[src/rtl/alarm_controller_if.sv]
// Time-of-day, alarm-table and operator-control bundle for alarm_controller.
// The master drives time, alarm settings and STOP/SNOOZE; the slave returns the ringer status.
interface alarm_controller_if #(
  parameter int N_ALARMS = 4
);
  logic [3:0]            TIME_HRS;
  logic [5:0]            TIME_MINS;
  logic                  TIME_AM_PM;
  logic [4*N_ALARMS-1:0] ALARM_HRS;
  logic [6*N_ALARMS-1:0] ALARM_MINS;
  logic [N_ALARMS-1:0]   ALARM_AM_PM;
  logic [N_ALARMS-1:0]   ALARM_EN;
  logic                  STOP;
  logic                  SNOOZE;
  logic                  RINGER;
  logic [2:0]            ACTIVE_CH;
  logic                  SNOOZING;

  modport master (
    output TIME_HRS, TIME_MINS, TIME_AM_PM,
    output ALARM_HRS, ALARM_MINS, ALARM_AM_PM, ALARM_EN,
    output STOP, SNOOZE,
    input  RINGER, ACTIVE_CH, SNOOZING
  );

  modport slave (
    input  TIME_HRS, TIME_MINS, TIME_AM_PM,
    input  ALARM_HRS, ALARM_MINS, ALARM_AM_PM, ALARM_EN,
    input  STOP, SNOOZE,
    output RINGER, ACTIVE_CH, SNOOZING
  );
endinterface

[src/rtl/alarm_controller.sv]
// Multi-channel alarm: edge-triggered time match drives a ring/snooze sequencer; RINGER rises 1 cycle after the match edge.
// Registered outputs, no backpressure (STOP/SNOOZE are level-sampled); the snooze path exists only when ALARM_SNOOZE_EN is defined.
module alarm_controller #(
  parameter int N_ALARMS      = 4,
  parameter int RING_CYCLES   = 60,
  parameter int SNOOZE_CYCLES = 300
) (
  input logic                CLK,
  input logic                RESET_N,
  alarm_controller_if.slave  bus
);

  typedef enum logic [1:0] {
    ST_IDLE    = 2'd0,
    ST_RINGING = 2'd1,
    ST_SNOOZE  = 2'd2
  } state_e;

  localparam logic [15:0] RING_LOAD = 16'(RING_CYCLES - 1);

  state_e              state_q, state_d;
  logic [15:0]         cnt_q, cnt_d;
  logic [2:0]          ch_q, ch_d;
  logic [N_ALARMS-1:0] match_d, match_q, trigger;
  logic [2:0]          sel_ch;
  logic                any_trig;
  logic [7:0]          en_ext;
  logic                en_lost;
  logic                ringer_q;

`ifdef ALARM_SNOOZE_EN
  localparam logic [15:0] SNOOZE_LOAD = 16'(SNOOZE_CYCLES - 1);
  logic                snoozing_q;
`else
  logic                unused_snooze;
  assign unused_snooze = ^{bus.SNOOZE, 16'(SNOOZE_CYCLES)};
`endif

  always_comb begin
    match_d = '0;
    for (int i = 0; i < N_ALARMS; i++) begin
      match_d[i] = bus.ALARM_EN[i]
                && (bus.ALARM_HRS[4*i +: 4]  == bus.TIME_HRS)
                && (bus.ALARM_MINS[6*i +: 6] == bus.TIME_MINS)
                && (bus.ALARM_AM_PM[i]       == bus.TIME_AM_PM);
    end
  end

  // Only the rising edge of a match fires, so a held minute rings once.
  assign trigger  = match_d & ~match_q;
  assign any_trig = |trigger;

  always_comb begin
    sel_ch = 3'd0;
    for (int i = N_ALARMS - 1; i >= 0; i--) begin
      if (trigger[i]) sel_ch = 3'(i);
    end
  end

  assign en_ext  = 8'(bus.ALARM_EN);
  assign en_lost = (state_q != ST_IDLE) && !en_ext[ch_q];

  always_comb begin
    state_d = state_q;
    cnt_d   = cnt_q;
    ch_d    = ch_q;
    unique case (state_q)
      ST_IDLE: begin
        if (any_trig) begin
          state_d = ST_RINGING;
          ch_d    = sel_ch;
          cnt_d   = RING_LOAD;
        end
      end
      ST_RINGING: begin
        if (bus.STOP) begin
          state_d = ST_IDLE;
        end
`ifdef ALARM_SNOOZE_EN
        else if (bus.SNOOZE) begin
          state_d = ST_SNOOZE;
          cnt_d   = SNOOZE_LOAD;
        end
`endif
        else if (cnt_q == 16'd0) begin
          state_d = ST_IDLE;
        end else begin
          cnt_d = cnt_q - 16'd1;
        end
      end
      ST_SNOOZE: begin
`ifdef ALARM_SNOOZE_EN
        if (bus.STOP) begin
          state_d = ST_IDLE;
        end else if (any_trig) begin
          state_d = ST_RINGING;
          ch_d    = sel_ch;
          cnt_d   = RING_LOAD;
        end else if (cnt_q == 16'd0) begin
          state_d = ST_RINGING;
          cnt_d   = RING_LOAD;
        end else begin
          cnt_d = cnt_q - 16'd1;
        end
`else
        state_d = ST_IDLE;
`endif
      end
      default: state_d = ST_IDLE;
    endcase
    // Disabling the owning channel cancels the event regardless of anything else.
    if (en_lost) state_d = ST_IDLE;
  end

  always_ff @(posedge CLK or negedge RESET_N) begin
    if (!RESET_N) begin
      state_q    <= ST_IDLE;
      cnt_q      <= '0;
      ch_q       <= '0;
      match_q    <= '1;
      ringer_q   <= 1'b0;
`ifdef ALARM_SNOOZE_EN
      snoozing_q <= 1'b0;
`endif
    end else begin
      state_q    <= state_d;
      cnt_q      <= cnt_d;
      ch_q       <= ch_d;
      match_q    <= match_d;
      ringer_q   <= (state_d == ST_RINGING);
`ifdef ALARM_SNOOZE_EN
      snoozing_q <= (state_d == ST_SNOOZE);
`endif
    end
  end

  assign bus.RINGER    = ringer_q;
  assign bus.ACTIVE_CH = ch_q;
`ifdef ALARM_SNOOZE_EN
  assign bus.SNOOZING  = snoozing_q;
`else
  assign bus.SNOOZING  = 1'b0;
`endif

endmodule

[src/flat_wrapper.sv]
// flat-port wrapper written by rule: the top's interface ports become plain ports
module alarm_controller_flat 
#(
  parameter int N_ALARMS      = 4,
  parameter int RING_CYCLES   = 60,
  parameter int SNOOZE_CYCLES = 300
)
  (CLK, RESET_N, bus_TIME_HRS, bus_TIME_MINS, bus_TIME_AM_PM, bus_ALARM_HRS, bus_ALARM_MINS, bus_ALARM_AM_PM, bus_ALARM_EN, bus_STOP, bus_SNOOZE, bus_RINGER, bus_ACTIVE_CH, bus_SNOOZING);
  alarm_controller_if #(.N_ALARMS(N_ALARMS)) bus_i ();
  input logic CLK;
  input logic RESET_N;
  input wire logic [$bits(bus_i.TIME_HRS)-1:0] bus_TIME_HRS;
  input wire logic [$bits(bus_i.TIME_MINS)-1:0] bus_TIME_MINS;
  input wire logic [$bits(bus_i.TIME_AM_PM)-1:0] bus_TIME_AM_PM;
  input wire logic [$bits(bus_i.ALARM_HRS)-1:0] bus_ALARM_HRS;
  input wire logic [$bits(bus_i.ALARM_MINS)-1:0] bus_ALARM_MINS;
  input wire logic [$bits(bus_i.ALARM_AM_PM)-1:0] bus_ALARM_AM_PM;
  input wire logic [$bits(bus_i.ALARM_EN)-1:0] bus_ALARM_EN;
  input wire logic [$bits(bus_i.STOP)-1:0] bus_STOP;
  input wire logic [$bits(bus_i.SNOOZE)-1:0] bus_SNOOZE;
  output wire logic [$bits(bus_i.RINGER)-1:0] bus_RINGER;
  output wire logic [$bits(bus_i.ACTIVE_CH)-1:0] bus_ACTIVE_CH;
  output wire logic [$bits(bus_i.SNOOZING)-1:0] bus_SNOOZING;
  assign bus_i.TIME_HRS = bus_TIME_HRS;
  assign bus_i.TIME_MINS = bus_TIME_MINS;
  assign bus_i.TIME_AM_PM = bus_TIME_AM_PM;
  assign bus_i.ALARM_HRS = bus_ALARM_HRS;
  assign bus_i.ALARM_MINS = bus_ALARM_MINS;
  assign bus_i.ALARM_AM_PM = bus_ALARM_AM_PM;
  assign bus_i.ALARM_EN = bus_ALARM_EN;
  assign bus_i.STOP = bus_STOP;
  assign bus_i.SNOOZE = bus_SNOOZE;
  assign bus_RINGER = bus_i.RINGER;
  assign bus_ACTIVE_CH = bus_i.ACTIVE_CH;
  assign bus_SNOOZING = bus_i.SNOOZING;
  alarm_controller #(.N_ALARMS(N_ALARMS), .RING_CYCLES(RING_CYCLES), .SNOOZE_CYCLES(SNOOZE_CYCLES)) u_core (.CLK(CLK), .RESET_N(RESET_N), .bus(bus_i));
endmodule
[config.mk]
export PLATFORM = ihp-sg13g2
export DESIGN_NAME = alarm_controller_flat
export DESIGN_NICKNAME = d
export VERILOG_FILES = /design/src/rtl/alarm_controller_if.sv /design/src/rtl/alarm_controller.sv /design/src/flat_wrapper.sv
export SDC_FILE = /design/constraint.sdc
export NUM_CORES = 1
export LEC_CHECK = 0
export BUFFER_PORTS_ARGS = -buffer_cell sg13g2_buf_2
export CORE_UTILIZATION = 43
export CTS_CLUSTER_SIZE = 6
export DETAILED_ROUTE_END_ITERATION = 12
export PLACE_DENSITY = 0.76
export RECOVER_POWER = 100
export SLEW_MARGIN = 10
export SYNTH_ARGS = -nofsm -noshare
export SYNTH_HDL_FRONTEND = slang
export SYNTH_SLANG_ARGS = --single-unit
[constraint.sdc]
create_clock -name CLK -period 1.15 [get_ports CLK]
set_input_delay 0.1725 -clock CLK [delete_from_list [all_inputs] [get_ports CLK]]
set_output_delay 0.1725 -clock CLK [all_outputs]
set_load 0.02 [all_outputs]
[ihp-sg13g2_excerpts/config.mk]
# Some lines of ihp-sg13g2/config.mk
# A value set with ?= is a default, which the design's own settings replace.
export DONT_USE_CELLS += \
sg13g2_lgcp_1 \
sg13g2_sighold \
sg13g2_slgcp_1 \
sg13g2_dfrbp_2
export CORE_MARGIN ?= 17.5
export PLACE_DENSITY ?= 0.65
export MIN_ROUTING_LAYER    ?= Metal2
export MAX_ROUTING_LAYER    ?= Metal5
[ihp-sg13g2_excerpts/tech.lef]
# Some lines of ihp-sg13g2/lef/sg13g2_tech.lef
LAYER Metal1
  TYPE ROUTING ;
  DIRECTION HORIZONTAL ;
  PITCH 0.42 ;
  WIDTH 0.16 ;
END Metal1
LAYER Metal2
  TYPE ROUTING ;
  DIRECTION VERTICAL ;
  PITCH 0.48 ;
  WIDTH 0.20 ;
END Metal2
LAYER Metal3
  TYPE ROUTING ;
  DIRECTION HORIZONTAL ;
  PITCH 0.42 ;
  WIDTH 0.20 ;
END Metal3
LAYER Metal4
  TYPE ROUTING ;
  DIRECTION VERTICAL ;
  PITCH 0.48 ;
  WIDTH 0.20 ;
END Metal4
LAYER Metal5
  TYPE ROUTING ;
  DIRECTION HORIZONTAL ;
  PITCH 0.42 ;
  WIDTH 0.20 ;
END Metal5
# Some lines of ihp-sg13g2/lef/sg13g2_stdcell.lef
SITE CoreSite
  CLASS CORE ;
  SIZE 0.48 BY 3.78 ;
END CoreSite
[ihp-sg13g2_excerpts/setRC.tcl]
# Some lines of ihp-sg13g2/setRC.tcl
# Resistance in kohm and capacitance in pF, per um of wire. Final timing uses extracted values instead.
set_layer_rc -layer Metal2 -resistance 2.53519E-03 -capacitance 1.69121E-04
set_layer_rc -layer Metal3 -resistance 1.54329E-03 -capacitance 1.82832E-04
set_layer_rc -layer Metal4 -resistance 6.31424E-04 -capacitance 1.66454E-04
set_layer_rc -layer Metal5 -resistance 6.84051E-04 -capacitance 8.57431E-05
set_wire_rc -signal -resistance 2.07259E-03 -capacitance 1.73072E-04
set_wire_rc -clock -resistance 2.48603E-03 -capacitance 1.44812E-04
[ihp-sg13g2_excerpts/cells.lib]
/* Parts of the Liberty data used for synthesis and timing (excerpt, values as in the source). It
   holds, for a selection of cell families, the type with the most total area after synthesis of run
   1. Some cells of the worst setup path after layout of run 1 are included. Some of that path's
   arcs have their delay table, in full. Further tables are examples, with their first few index
   points only. Other cells, attributes and tables are omitted. */
/* ihp-sg13g2/lib/sg13g2_stdcell_typ_1p20V_25C.lib */
library (sg13g2_stdcell_typ_1p20V_25C) {
  delay_model : table_lookup;
  capacitive_load_unit (1,pf);
  leakage_power_unit : "1pW";
  time_unit : "1ns";
  voltage_unit : "1V";
  nom_temperature : 25;
  nom_voltage : 1.2;
  operating_conditions (sg13g2_stdcell_typ_1p20V_25C) {
    process : 1;
    temperature : 25;
    voltage : 1.2;
  }
  lu_table_template (TIMING_DELAY_7x7ds1) {
    variable_1 : input_net_transition;
    variable_2 : total_output_net_capacitance;
  }
  power_lut_template (passive_POWER_7x1ds1) {
    variable_1 : input_transition_time;
  }
  cell (sg13g2_buf_1) {
    area : 7.2576;
    pin (X) {
      direction : "output";
      function : "A";
      timing () {
        related_pin : "A";
        timing_sense : positive_unate;
        timing_type : combinational;
        cell_fall (TIMING_DELAY_7x7ds1) {
          index_1 ("0.0186, 0.0966, 0.174, 0.3294, 0.6408, 1.263, 2.5074");
          index_2 ("0.001, 0.0234, 0.039, 0.0648, 0.108, 0.18, 0.3");
          values ( \
            "0.0526983, 0.107891, 0.142774, 0.200168, 0.296146, 0.455843, 0.722237", \
            "0.0854813, 0.142136, 0.177085, 0.234525, 0.330515, 0.491617, 0.756459", \
            "0.105421, 0.163464, 0.198522, 0.256115, 0.352066, 0.511884, 0.778005", \
            "0.132725, 0.194589, 0.229552, 0.287209, 0.383192, 0.54323, 0.809102", \
            "0.16867, 0.237272, 0.27227, 0.32979, 0.425438, 0.585066, 0.851331", \
            "0.212305, 0.292907, 0.329177, 0.387075, 0.482603, 0.641712, 0.908017", \
            "0.262584, 0.362418, 0.402889, 0.463657, 0.559591, 0.719389, 0.985341" \
          );
        }
      }
    }
    pin (A) {
      direction : "input";
      capacitance : 0.00226339;
    }
  }
  cell (sg13g2_dfrbpq_1) {
    area : 48.9888;
    cell_leakage_power : 510.516;
    pin (Q) {
      direction : "output";
      function : "IQ";
    }
    pin (CLK) {
      direction : "input";
      capacitance : 0.00276968;
      internal_power () {
        rise_power (passive_POWER_7x1ds1) {
          index_1 ("0.0186, 0.0966");
          values ( \
            "0.0110468, 0.0106605" \
          );
        }
      }
    }
    pin (D) {
      direction : "input";
      capacitance : 0.00141962;
    }
    pin (RESET_B) {
      direction : "input";
      capacitance : 0.00508666;
    }
    ff (IQ,IQN) {
      clear : "RESET_B'";
      clocked_on : "CLK";
      next_state : "D";
    }
  }
  cell (sg13g2_nand2b_1) {
    area : 9.072;
    cell_leakage_power : 128.618;
    pin (Y) {
      direction : "output";
      function : "!(!A_N*B)";
    }
    pin (A_N) {
      direction : "input";
      capacitance : 0.00224218;
    }
    pin (B) {
      direction : "input";
      capacitance : 0.00302537;
    }
  }
  cell (sg13g2_nor3_2) {
    area : 16.3296;
    pin (Y) {
      direction : "output";
      function : "!(A+B+C)";
      timing () {
        related_pin : "A";
        timing_sense : negative_unate;
        timing_type : combinational;
        cell_rise (TIMING_DELAY_7x7ds1) {
          index_1 ("0.0186, 0.0966, 0.174, 0.3294, 0.6408, 1.263, 2.5074");
          index_2 ("0.001, 0.0468, 0.078, 0.1296, 0.216, 0.36, 0.6");
          values ( \
            "0.0698204, 0.274513, 0.411829, 0.638429, 1.01783, 1.65016, 2.70379", \
            "0.0948904, 0.301871, 0.439684, 0.66699, 1.04692, 1.67923, 2.73304", \
            "0.109775, 0.323608, 0.461461, 0.688967, 1.06903, 1.70201, 2.75691", \
            "0.128533, 0.362803, 0.502901, 0.731004, 1.11134, 1.74478, 2.79978", \
            "0.149125, 0.428172, 0.57874, 0.814054, 1.19694, 1.83053, 2.88534", \
            "0.168562, 0.527175, 0.698296, 0.957682, 1.35908, 2.00138, 3.05584", \
            "0.199321, 0.666973, 0.881741, 1.18385, 1.63132, 2.31513, 3.39595" \
          );
        }
      }
    }
    pin (A) {
      direction : "input";
      capacitance : 0.00575969;
    }
    pin (B) {
      direction : "input";
      capacitance : 0.0057518;
    }
    pin (C) {
      direction : "input";
      capacitance : 0.00557185;
    }
  }
  cell (sg13g2_or3_1) {
    area : 12.7008;
    pin (X) {
      direction : "output";
      function : "(A+B+C)";
      timing () {
        related_pin : "A";
        timing_sense : positive_unate;
        timing_type : combinational;
        cell_fall (TIMING_DELAY_7x7ds1) {
          index_1 ("0.0186, 0.0966, 0.174, 0.3294, 0.6408, 1.263, 2.5074");
          index_2 ("0.001, 0.0234, 0.039, 0.0648, 0.108, 0.18, 0.3");
          values ( \
            "0.132965, 0.207909, 0.245782, 0.305111, 0.401713, 0.561634, 0.828192", \
            "0.159973, 0.235072, 0.273302, 0.332383, 0.429097, 0.589222, 0.855583", \
            "0.178827, 0.255109, 0.293378, 0.352727, 0.449475, 0.60967, 0.876495", \
            "0.206622, 0.286128, 0.324857, 0.384753, 0.481679, 0.642128, 0.908467", \
            "0.24427, 0.330144, 0.37013, 0.430836, 0.528326, 0.689079, 0.955634", \
            "0.289258, 0.387902, 0.430569, 0.492616, 0.591322, 0.751431, 1.01868", \
            "0.342983, 0.462711, 0.511699, 0.57969, 0.682165, 0.843963, 1.11106" \
          );
        }
      }
    }
    pin (A) {
      direction : "input";
      capacitance : 0.00259423;
    }
    pin (B) {
      direction : "input";
      capacitance : 0.00252763;
    }
    pin (C) {
      direction : "input";
      capacitance : 0.00240308;
    }
  }
  cell (sg13g2_xor2_1) {
    area : 14.5152;
    cell_leakage_power : 184.817;
    pin (X) {
      direction : "output";
      function : "(A^B)";
    }
    pin (A) {
      direction : "input";
      capacitance : 0.00574527;
    }
    pin (B) {
      direction : "input";
      capacitance : 0.00513561;
    }
  }
}
# == Use of the excerpt's cells after synthesis of run 1 ==
# synth_cells_by_type
lib_cell,count,total_area_um2
dfrbpq_1,23,1126.7
xor2_1,26,377.4
nand2b_1,16,145.2
or3_1,3,38.1
nor3_2,1,16.3
buf_1,2,14.5
types not in the excerpt (29),123,1373.4
all cells,194,3091.6

# == Cell delays on the worst setup path of the routed design of run 1 ==
# Extracted parasitics: loads include the wires, and delays are computed at the effective capacitance, not at the whole load.
# layout_launch
path_type,register to register
launch_clk_at_ns,0.1954
# layout_arcs
lib_cell,arc,edge_in_out,input_wire_delay_ns,input_transition_ns,fanout,load_pF,cell_delay_ns
dfrbpq_1,CLK->Q,rise->fall,0.0000,0.0463,2,0.0112,0.1925
or3_1,A->X,fall->fall,0.0001,0.0427,2,0.0089,0.1677
buf_1,A->X,fall->fall,0.0001,0.0504,2,0.0110,0.0909
nor3_2,B->Y,fall->rise,0.0001,0.0432,2,0.0110,0.1172
a21oi_2,A1->Y,rise->fall,0.0001,0.1023,2,0.0190,0.1094
nor3_2,A->Y,fall->rise,0.0003,0.0820,5,0.0235,0.1916
buf_1,A->X,rise->rise,0.0004,0.1785,1,0.0037,0.1128
a22oi_1,B1->Y,rise->fall,0.0000,0.0314,1,0.0041,0.0566
# layout_path_end
t_arrival_ns,1.2351
t_required_ns,1.2217
path_slack_ns,-0.0135

==> results.txt, run 1 <==
The ratio of total power to cell area came out at 403 mW/mm². From left edge to right edge, the die measures 120 µm. Static timing analysis puts the maximum clock frequency at approximately 860 MHz. Of the total power, combinational logic draws 0.159. The critical path ends at u_core.cnt_q[5]. The initial utilization of the core area, before any placement, comes to 0.440. Summed over all layers, the routed wires come to 7330 µm. The count of boundary I/O pins is 68. In the final layout, the share of cells above drive strength 1 is 0.282. The clock tree from TritonCTS is built.

The worst register-to-register path begins at u_core.cnt_q[2]. The maximum clock insertion buffer count came out at 2. The leakage power total is 201 nW. The most critical setup path has its startpoint at u_core.cnt_q[2]. The antenna diode count is 0. The overall global routing resource usage came out at 0.0709.

The cell count after placement is 303. The height of the chip is 120 µm. In this run, CTS created clock tree buffers numbering 5. The final number of max-transition violations is 0. The number of H-tree levels came out at 2. The final reports fail on setup timing. The worst path arrival time came out at 1.24 ns.

The internal power summed over all cells came out at between 1 and 1.5 mW. The worst min-delay path class is input port to asynchronous set/reset pin. Detailed placement ended at an HPWL of around 6000 µm. The via count of the first global-routing pass came out at 1843.

The smallest clock period supported by the final layout is computed as 1.16 ns. The count of inserted tapcells is 0. The root buffer cell is sg13g2_buf_4. The number of buffers inserted for hold repair after clock tree synthesis is 0. The die covers 0.0144 mm².

In the post-synthesis netlist, the biggest area contributors are sg13g2_dfrbpq_1 36%, sg13g2_xor2_1 12%, sg13g2_xnor2_1 8.5%, sg13g2_nand2b_1 4.7%, sg13g2_nor4_2 4.2%. The flow ran to the end, but the final reports show violations. The switching part of the total power is 0.183. The area fraction of the dominant cell type after synthesis is 0.364. The core region is 0.00703 mm². The standard-cell row count is 22. The switching power total is 311 µW. Summed over all layers, the global routing overflow is 0. IR analysis of the VDD net gives a maximum drop of 0.00270 V. The commonest cells after synthesis are 26 x sg13g2_xor2_1, 23 x sg13g2_dfrbpq_1, 18 x sg13g2_xnor2_1, 16 x sg13g2_nand2b_1. The worst-case clock skew came out at 0.00391 ns. The area of the mapped netlist came out at a little over 0.003 mm².

The fraction of the yosys area taken by sequential cells came out at 0.364. The worst setup margin is -0.0135 ns. The number of detailed-routing iterations run before antenna repair came out at 4. The clock latency on the worst-skew pair came out at 0.20 ns. In the final layout, flip-flops and latches occupy 0.00113 mm². The growth of design area from synthesis to finish came out at 36.4%. The number of remaining DRC errors is 0. In the synthesized netlist the dominant register cell turns out to be sg13g2_dfrbpq_1. The starting DRC count in detailed routing came out at 97. The first global-routing pass estimated 11200 µm of wire. The routability congestion estimate came out at 0.623.

In the finished design, the share of the clock period the worst path needs comes to 1.01. The mean number of vias per cell is 5.50. The cell type with the highest aggregate area in the netlist is sg13g2_dfrbpq_1. The slack of the worst reg-to-reg path came out at -0.01 ns.

Entering global routing, the biggest net connects 9 pins. The depth of the worst register-to-register path is 7. The detailed-route via count came out at 1753. The count of unique library cells instantiated by Yosys came out at 35. Setup repair after global routing could not meet its margin everywhere. Yosys instantiated no cell more often than sg13g2_xor2_1.

STA classifies the critical path endpoint as a flop. The post-synthesis area per instance came out at 15.9 µm². For this run, the number of Yosys warnings is 1. The class of the most critical setup path is flop to flop. The count of filler cells inserted in the layout is 380.

The synthesized flop and latch total came out at 23. The slew of the pin with the lowest slew margin came out at 0.242 ns. The average wire per cell in the routed design is 23.0 µm.

The quantity of I/O buffers inserted on ports came out at 64. Of the total power, registers draw 0.628. The share of the core filled with cells is 0.600.

The required time at the endpoint of the critical path came out at 1.22 ns. The synthesized netlist cell count is 194. The worst register-to-register path ends at u_core.cnt_q[5].

In this run the worst path has a maximum fanout of 5. The finished layout holds 319 standard cells, fillers aside. The relative slew slack came out at 0.903. The startpoint kind of the worst setup timing path is a flop. The number of antenna violations at the first check in global routing came out at 0. Counting every sink on the clock net gives 23.

The clock slew seen by the registers of the worst setup and hold paths came out at ~0.050 ns. In this run the remaining antenna-violating nets after routing total 0. The total of endpoints with negative setup slack in the final report came out at 2. The total count of hold-check failures in the final report is 0. The max-capacitance violation count came out at 0.

For this run, the post-layout net count is 381. The multi-input combinational cell area is around 0.0019 mm². Of the total power, the clock network draws 0.213. The max-fanout violation count is 0.
[metrics by stage]
stage	area, µm²	power [mW]	hold slack [ns]	worst slack (ns)	setup TNS [ns]
detailed placement	4010	1.34	0.303	-0.214	-3.08
CTS	4130	1.70	0.178	-0.0305	-0.0891
finish	4220	1.70	0.229	-0.0135	-0.0216
floorplan	3100	1.20	0.270	-0.0129	-0.0129
global route	4220	1.77	0.226	-0.0755	-0.853
global placement	4010	1.34	0.291	-0.177	-2.74
[cells by family (layout without fill, tap and decap cells)]
logic type             after synthesis  after routing  synth area share
AND/OR/NAND/NOR                     93             93             0.312
XOR/XNOR                            44             44             0.207
flip-flops                          23             23             0.364
AO/OA/AOI/OAI                       17             17            0.0622
buffers and inverters               13            137            0.0276
multiplexers                         3              3            0.0246
other                                1              2           0.00235
[worst max-delay path, stage by stage (launching register included)]
cell and delay (ns):
sg13g2_dfrbpq_1 0.19, sg13g2_or3_1 0.17, sg13g2_buf_1 0.09, sg13g2_nor3_2 0.12, sg13g2_a21oi_2 0.11, sg13g2_nor3_2 0.19, sg13g2_buf_1 0.11, sg13g2_a22oi_1 0.06
[sequential cells by signal (all words and copies together) (netlist names)]
name / flops
u_core.match_q: 4
u_core.cnt_q: 16
u_core.bus.RINGER: 1
u_core.bus.ACTIVE_CH: 2
[layer usage]
| layer | vias up | wire length, µm | track usage | share of wire |
|---|---|---|---|---|
| Metal5 | - | 0 | 0 | 0 |
| Metal4 | 0 | 252 | 0 | 0.034 |
| Metal3 | 48 | 3280 | 0.114 | 0.45 |
| Metal2 | 761 | 3800 | 0.177 | 0.52 |
| Metal1 | 944 | - | - | - |
[final cells by class]
cell class	instances	share of cell area
multi-input cells	157	0.453
flip-flops and latches	23	0.268
repair buffers	119	0.241
clock buffers	7	0.0207
inverters	10	0.0133
tie cells	2	0.00344
clock inverters	1	0.00129
[cell usage in the layout (no fill, tap or decap), drive strengths merged, types with 4 or more instances in the layout]
cell type	Yosys	routed
buf	3	126
xor2	26	26
dfrbpq	23	23
xnor2	18	18
nand2b	16	16
and2	11	11
nor2	11	11
inv	10	11
nor3	11	11
nand4	9	9
nor4	8	8
nand3	7	7
nand2	7	7
a21oi	5	5
and4	4	4
or3	4	4
[how the worst min path moves through the flow]
| stage | start | endpoint | slack (ns) | cells after the start |
|---|---|---|---|---|
| 6_report | RESET_N | u_core.cnt_q[13] | 0.23 | 1 |
| 5_1_grt | RESET_N | u_core.cnt_q[13] | 0.23 | 1 |
| 4_1_cts | RESET_N | u_core.cnt_q[13] | 0.18 | 1 |
| 3_5_place_dp | u_core.cnt_q[15] | u_core.cnt_q[15] | 0.30 | 2 |
| 3_3_place_gp | u_core.cnt_q[15] | u_core.cnt_q[15] | 0.29 | 2 |
| 2_1_floorplan | RESET_N | u_core.bus.ACTIVE_CH[0] | 0.27 | 0 |
[what timing repair did]
item / CTS / global route
pin swaps: 6 / 10
setup buffers: 3 / 5
setup endpoints to repair: 8 / 17
gates resized for setup: 1 / 11
endpoints found under the hold margin: 0 / 0
[power by group through the flow]
stage / Sequential [mW] / Combinational (mW) / Clock (mW)
finish: 1.07 / 0.270 / 0.362
global route: 1.07 / 0.295 / 0.407
CTS: 1.07 / 0.266 / 0.373
detailed placement: 1.08 / 0.265 / 0
global placement: 1.08 / 0.256 / 0
floorplan: 1.08 / 0.118 / 0
(Power assumes the default switching activity.)
==> inputs of run 2 (changes only) <==
Settings changed: CORE_UTILIZATION 43 to 40, PLACE_DENSITY 0.76 to 0.71.
==> run 2 against run 1 <==
Effect of this change: the flow still finishes with violations (setup timing); design area increased by 2.7%; clock skew is 0.00061 ns higher; via count increased by 2.1%; worst hold slack gained 0.0064 ns; fmax fell by 1.4%; register-to-register slack worse by 0.02 ns; final cell count increased by 1.9%; count of clock-buffer cells in the layout unchanged; critical path type unchanged; critical endpoint is now u_core.cnt_q[14].
==> results.txt, run 2 (synthesis results as in run 1) <==
TritonCTS created 5 clock buffers. The number of remaining DRC errors came out at 0. For this design the top-level I/O count stands at 68. The instance area after placement came out at between 0.004 and 0.005 mm².

The worst path arrival time came out at 1.26 ns. The routed design has approximately 7600 µm of wire. The starting DRC count in detailed routing came out at 137. In this run the core area contains 22 standard-cell rows.

The detailed placement HPWL is 6110 µm. The number of H-tree levels is 2. The quantity of I/O buffers inserted on ports came out at 64. The core region is 0.00726 mm².

The die outline area came out at 0.0151 mm². STA classifies the critical path startpoint as a flop. STA puts the critical path data required time at 1.23 ns. The number of nets in the layout is 387.

The post-detailed-route count of antenna-violating nets is 0. The number of flip-flops in the largest register is 16. In this run the tightest slew margin relative to its limit is 0.919. The number of clock sinks is 23.

The antenna diode count is 0. The number of buffers inserted for hold repair after clock tree synthesis is 0. In the final layout, the multi-input gates occupy slightly below 0.002 mm². The final number of max-transition violations is 0. The global-route wire length before repair came out at 11500 µm. In this run the worst hold path is classified as input port to asynchronous set/reset pin. The number of buffers and inverters on the critical path is 0. The height of the chip came out at 123 µm. Setup repair after global routing could not meet its margin everywhere. The worst setup margin came out at -0.0297 ns.

The detailed-route via count is 1789. The highest cell delay on the worst timing path came out at 0.20 ns. The maximum clock insertion buffer count came out at 2.

In this run the static leakage power is around 210 nW. The routability congestion estimate came out at a little under 0.6. The flip-flop and latch area came out at about 0.0011 mm². After detailed routing, the number of vias per cell comes to between 5 and 6. The register with the most flip-flops in the final layout is u_core.cnt_q. The cell sitting at the root of the clock tree is a sg13g2_buf_4. The maximum fanout along the worst path came out at 3. The average wire per cell in the routed design is 23.2 µm. The time the worst path needs with I/O delays and setup is 1.18 ns.

The share of final-layout standard cells stronger than drive strength 1 came out at 0.283. The checks that failed: setup timing. The maximum clock frequency came out at roughly 850 MHz. The first detailed-routing pass took 4 iterations. Entering global routing, the biggest net connects 9 pins. The period utilization came out at 1.03. The slack of the worst reg-to-reg path came out at -0.03 ns. The clock latency on the worst-skew pair came out at 0.20 ns. The ratio of total power to cell area is 397 mW/mm². The clock slew seen by the registers of the worst setup and hold paths came out at approximately 0.050 ns. The run finished, with violations left. On the critical path, the stage with the largest delay is an instance of sg13g2_or4_1. The growth of design area from synthesis to finish is 40.0%. The most common cell after layout, fill and taps aside is sg13g2_buf_1. In the layout the commonest cells are 63 x sg13g2_buf_1, 59 x sg13g2_buf_2, 26 x sg13g2_xor2_1, 20 x sg13g2_dfrbpq_1, 18 x sg13g2_xnor2_1. The slew of the pin with the lowest slew margin came out at 0.204 ns. Setup violations remaining at the end of the flow were counted as 9. The most numerous cell type found on the critical path is sg13g2_or3_1. Traced cell by cell, the critical path runs through or3_1, or4_1, or3_1, or2_1, mux2_1, and2_1. The kind of cell with the highest combined delay along the critical path is simple AND/OR/NAND/NOR gates.

The max-fanout violation count is 0. Across the routed clock network, the largest skew measured is 0.00452 ns. The total count of hold-check failures in the final report came to 0. Across the run, the number of max-cap violations was 0. The count of inserted tapcells came out at 0. For this run, the total global-route usage over all layers was measured as 0.0669. The overall overflow remaining after global route came out at 0. The worst setup path is captured at a flop. The count of filler cells inserted in the layout is 385.

The setup slack at placement is -0.196 ns. The finished cells cover 0.00433 mm². The worst ir drop on vdd came out at 0.00255 V. The critical path is of the flop to flop type. The via count of the first global-routing pass came to 1871. The initial utilization of the core area, before any placement, comes to 0.426.

The die is 123 µm wide. TritonCTS built the clock tree. The number of antenna violations at the first check in global routing is 0.
-- run 2: repair_timing --
action	CTS	global route
pin swaps	3	18
setup buffers	2	8
gates resized for setup	2	13
hold endpoints to repair	0	0
setup endpoints to repair	8	18
-- run 2: report_power, final --
group / internal (mW) / switching [mW]
Clock: 0.182 / 0.180
Combinational: 0.157 / 0.135
Sequential: 1.06 / 0.00819
Total: 1.40 / 0.323
-- run 2: routing by layer --
layer	global-route usage	wire length, µm
Metal2	0.161	3830
Metal3	0.112	3510
Metal4	0.000614	214
Metal5	0	0
-- run 2: worst register-to-register path, stage by stage (launching register included) --
cell             delay [ns]
sg13g2_dfrbpq_2        0.19
sg13g2_or3_1           0.17
sg13g2_or4_1           0.20
sg13g2_or3_1           0.14
sg13g2_or2_1           0.12
sg13g2_mux2_1          0.14
sg13g2_and2_1          0.09
-- run 2: metrics by stage --
step	utilization	instances	total power, mW	TNS (ns)	hold slack [ns]
6_report	0.596	325	1.72	-0.108	0.236
3_3_place_gp	0.560	309	1.34	-2.48	0.298
5_1_grt	0.596	325	1.78	-1.32	0.247
2_1_floorplan	-	195	1.20	-0.0129	0.270
3_5_place_dp	0.560	309	1.35	-2.88	0.291
4_1_cts	0.579	319	1.71	-0.0413	0.184
-- run 2: layout make-up --
class	instances	share of cell area
Tie cell	2	0.00335
Inverter	10	0.0130
Sequential cell	23	0.262
Multi-Input combinational cell	157	0.445
Clock buffer	7	0.0201
Clock inverter	1	0.00126
Timing Repair Buffer	125	0.256
-- run 2: worst paths after layout --
check                      depth (start not counted)                from                end
setup / recovery                                   6     u_core.cnt_q[5]   u_core.cnt_q[14]
hold / removal                                     1             RESET_N   u_core.cnt_q[10]
setup reg to reg                                   6     u_core.cnt_q[5]   u_core.cnt_q[14]
hold reg to reg                                    2    u_core.cnt_q[15]   u_core.cnt_q[15]
max in group asynchronous                          2             RESET_N   u_core.cnt_q[13]
min in group CLK                                   4  bus_ALARM_MINS[21]  u_core.match_q[3]
==> inputs of run 3 (changes only) <==
Settings changed: GPL_TIMING_DRIVEN set to 0, PLACE_DENSITY 0.71 to 0.69.
Clock period 1.15 ns to 1.4 ns, I/O delays scaled along.
==> run 3 against run 2 <==
Effect of this change: the flow now finishes without violations; worst setup slack improved by 0.12 ns; critical path type is now input port to flop; count of clock-buffer cells in the layout decreased by 2; worst hold slack improved by 0.037 ns; design area decreased by 11%; via count decreased by 15%; final cell count decreased by 15%; power decreased by 21%; first-iteration DRC count decreased by 58%; core utilization decreased by 6.5 points; highest routed layer unchanged; global-route usage decreased by 0.67 points; sequential share of layout area increased by 3.1 points.
==> results.txt, run 3 (synthesis results as in run 1) <==
The total detailed-routing wirelength is about 6700 µm. The sequential group share of total power came out at 0.648. The total of endpoints with negative setup slack in the final report is 0. The initial utilization of the core area, before any placement, comes to 0.426.

The final number of max-transition violations came to 0. The growth of design area from synthesis to finish came out at 24.8%. Dividing the detail-routed wire length by the instance count gives 24.0 µm. The library cells used most frequently in the layout, excluding fill and tap cells, are 63 x sg13g2_buf_2, 26 x sg13g2_xor2_1, 22 x sg13g2_dfrbpq_1, 18 x sg13g2_xnor2_1, 16 x sg13g2_nand2b_1.

Entering global routing, the biggest net connects 9 pins. The number of antenna violations at the first check in global routing came to 0. The smallest hold slack is 0.272 ns.

The number of detailed-routing iterations run before antenna repair is 4. For this block, the via count after detailed routing is 1528. The startpoint identified for the worst register-to-register timing path is u_core.bus.RINGER. The congestion estimate from routability-driven global placement came to 0.627. The worst setup path is launched from an input port. After layout, the minimum clock period comes to 1.31 ns. The switching power total came out at roughly 240 µW. The floorplan step defined a core boundary enclosing 0.00726 mm². The period utilization is 0.939. The worst setup path is captured at a flop.

The run finished with clean final reports. On the critical path the largest part of the delay comes from simple AND/OR/NAND/NOR gates. The antenna diode count is 0. The share of the core filled with cells came out at 0.531.

Across every metal layer, demand over resource in global routing totals 0.0602. With fillers left out, the area of the finished cells amounts to 0.00386 mm². The clock network fraction of total power is 0.201. The combinational cell fraction of total power came out at 0.151. The max-capacitance violation count came out at 0. The number of clock sinks came out at 23. In this run the register-to-register setup slack is ~0.13 ns. The post-detailed-route count of antenna-violating nets is 0. The floorplan step defined a die boundary enclosing 0.0151 mm². The tightest min-delay check is of the input port to flop type. The worst ir drop on vdd came out at 0.00229 V. The internal power of the cells totals 1.11 mW. The floorplan step set the die width to 123 µm. For hold timing, the worst endpoint is u_core.match_q[1]. The number of nets in the layout came out at about 340. Data arrives at the worst endpoint at 1.39 ns.

Between clock sinks in the finished design, the worst skew comes to 0.00409 ns. The tree is rooted in a sg13g2_buf_4. The leakage power total is 232 nW. The maximum fanout along the worst path is 8.

The depth of the worst register-to-register path came out at 6. The via count of the first global-routing pass is 1668. The instance area after placement came out at 0.00372 mm². The height of the chip is 123 µm. On the worst path, the slowest cell contributes a delay of 0.26 ns. The clock slew seen by the registers of the worst setup and hold paths came out at 0.04 ns.

The max-fanout violation count is 0. The clock reaches the later pin of the worst-skew pair after between 0.15 and 0.2 ns. The number of remaining DRC errors came out at 0. The starting DRC count in detailed routing came out at 58. After global routing the overflow that remains totals 0. In this run the most critical hold path is launched from bus_ALARM_EN[1]. The register with the most flip-flops in the final layout is u_core.cnt_q.

The total CTS buffers is 5. The mean number of vias per cell is 5.52. The detailed placement HPWL came out at 5520 µm. The count of inserted tapcells came out at 0. The total count of hold-check failures in the final report is 0. The relative slew slack is 0.900.

The hold path depth is 3. The critical register-to-register path endpoint is u_core.cnt_q[14]. approximately 70 I/O pins were placed. Walking the worst path, the cells encountered are buf_2, xor2_1, nor4_1, nand4_1, buf_2, nand2_2, o21ai_1, buf_4, buf_4, and2_1. The slew of the pin with the lowest slew margin is 0.250 ns. Counting along the longest clock path gives a buffer depth of 2. The switching part of the total power came out at 0.179. In this run the power density over the cells is 351 mW/mm². The critical path's slowest cell is sg13g2_nor4_1. Leaving out fill and tap cells, the most frequent cell in the layout is sg13g2_buf_2. The required time at the endpoint of the critical path came out at 1.48 ns. The total buffers and inverters traversed by the critical path is 4. The global-route wire length before repair came out at 10400 µm. TritonCTS built the clock tree.

The register with the most flip-flops in the layout has 16 of them. After floorplanning, the core was divided into 22 placement rows. The class of the most critical setup path is input port to flop. The number of H-tree levels came out at 2. The worst setup margin came out at 0.0859 ns.

The maximum clock frequency is about 760 MHz. Of the cells placed in the final design, the portion with a size suffix greater than 1 is 0.307. The quantity of I/O buffers inserted on ports came out at 64.

Timing analysis after detailed placement gives a worst setup slack of -0.236 ns.
-- run 3: routing by layer --
layer,track usage,routed length (µm)
Metal3,0.105,3200
Metal4,0,25
Metal2,0.140,3430
Metal5,0,0
-- run 3: area by class of cell --
class / instances / area, µm²
repair buffers: 76 / 673
inverters: 10 / 56.2
multi-input cells: 157 / 1880
clock inverters: 1 / 5.44
fillers: 426 / 3410
flip-flops and latches: 23 / 1130
tie cells: 2 / 14.5
plain buffers: 3 / 29.0
clock buffers: 5 / 72.6
-- run 3: how the worst max path moves through the flow --
stage / from / end / slack (ns) / cells past startpoint
detailed placement: bus_TIME_AM_PM / u_core.cnt_q[13] / -0.24 / 9
global placement: bus_TIME_AM_PM / u_core.cnt_q[7] / -0.07 / 8
finish: bus_TIME_HRS[3] / u_core.cnt_q[10] / 0.09 / 10
floorplan: u_core.bus.RINGER / u_core.cnt_q[14] / 0.16 / 6
CTS: bus_TIME_HRS[1] / u_core.cnt_q[7] / 0.02 / 9
global route: bus_TIME_HRS[3] / u_core.cnt_q[10] / -0.03 / 10
-- run 3: repair_timing --
action / 4_1_cts / 5_1_grt
setup endpoints to repair: 8 / 9
pin swaps: 0 / 6
gates cloned: 0 / 0
setup buffers: 0 / 6
gates resized for setup: 1 / 4
hold buffers: 0 / 0
-- run 3: worst reg2reg max path: cells and delay by family, from the launching register on --
kind / cells / stage delay (ns)
flip-flops: 1 / 0.24
multiplexers: 1 / 0.14
AND/OR/NAND/NOR: 5 / 0.77
-- run 3: per-stage QoR --
| stage | power (mW) | std cells | TNS, ns |
|---|---|---|---|
| final | 1.35 | 277 | 0 |
| after global routing | 1.40 | 277 | -0.126 |
| after CTS | 1.36 | 271 | 0 |
| after detailed placement | 1.09 | 265 | -1.98 |
| after global placement | 1.08 | 259 | -0.648 |
| after floorplan | 0.985 | 195 | 0 |
-- run 3: power by group through the flow --
stage	combinational (mW)	sequential, mW	clock [mW]
3_5_place_dp	0.202	0.888	0
2_1_floorplan	0.0970	0.888	0
6_report	0.204	0.878	0.272
5_1_grt	0.223	0.879	0.301
4_1_cts	0.203	0.878	0.277
3_3_place_gp	0.195	0.889	0
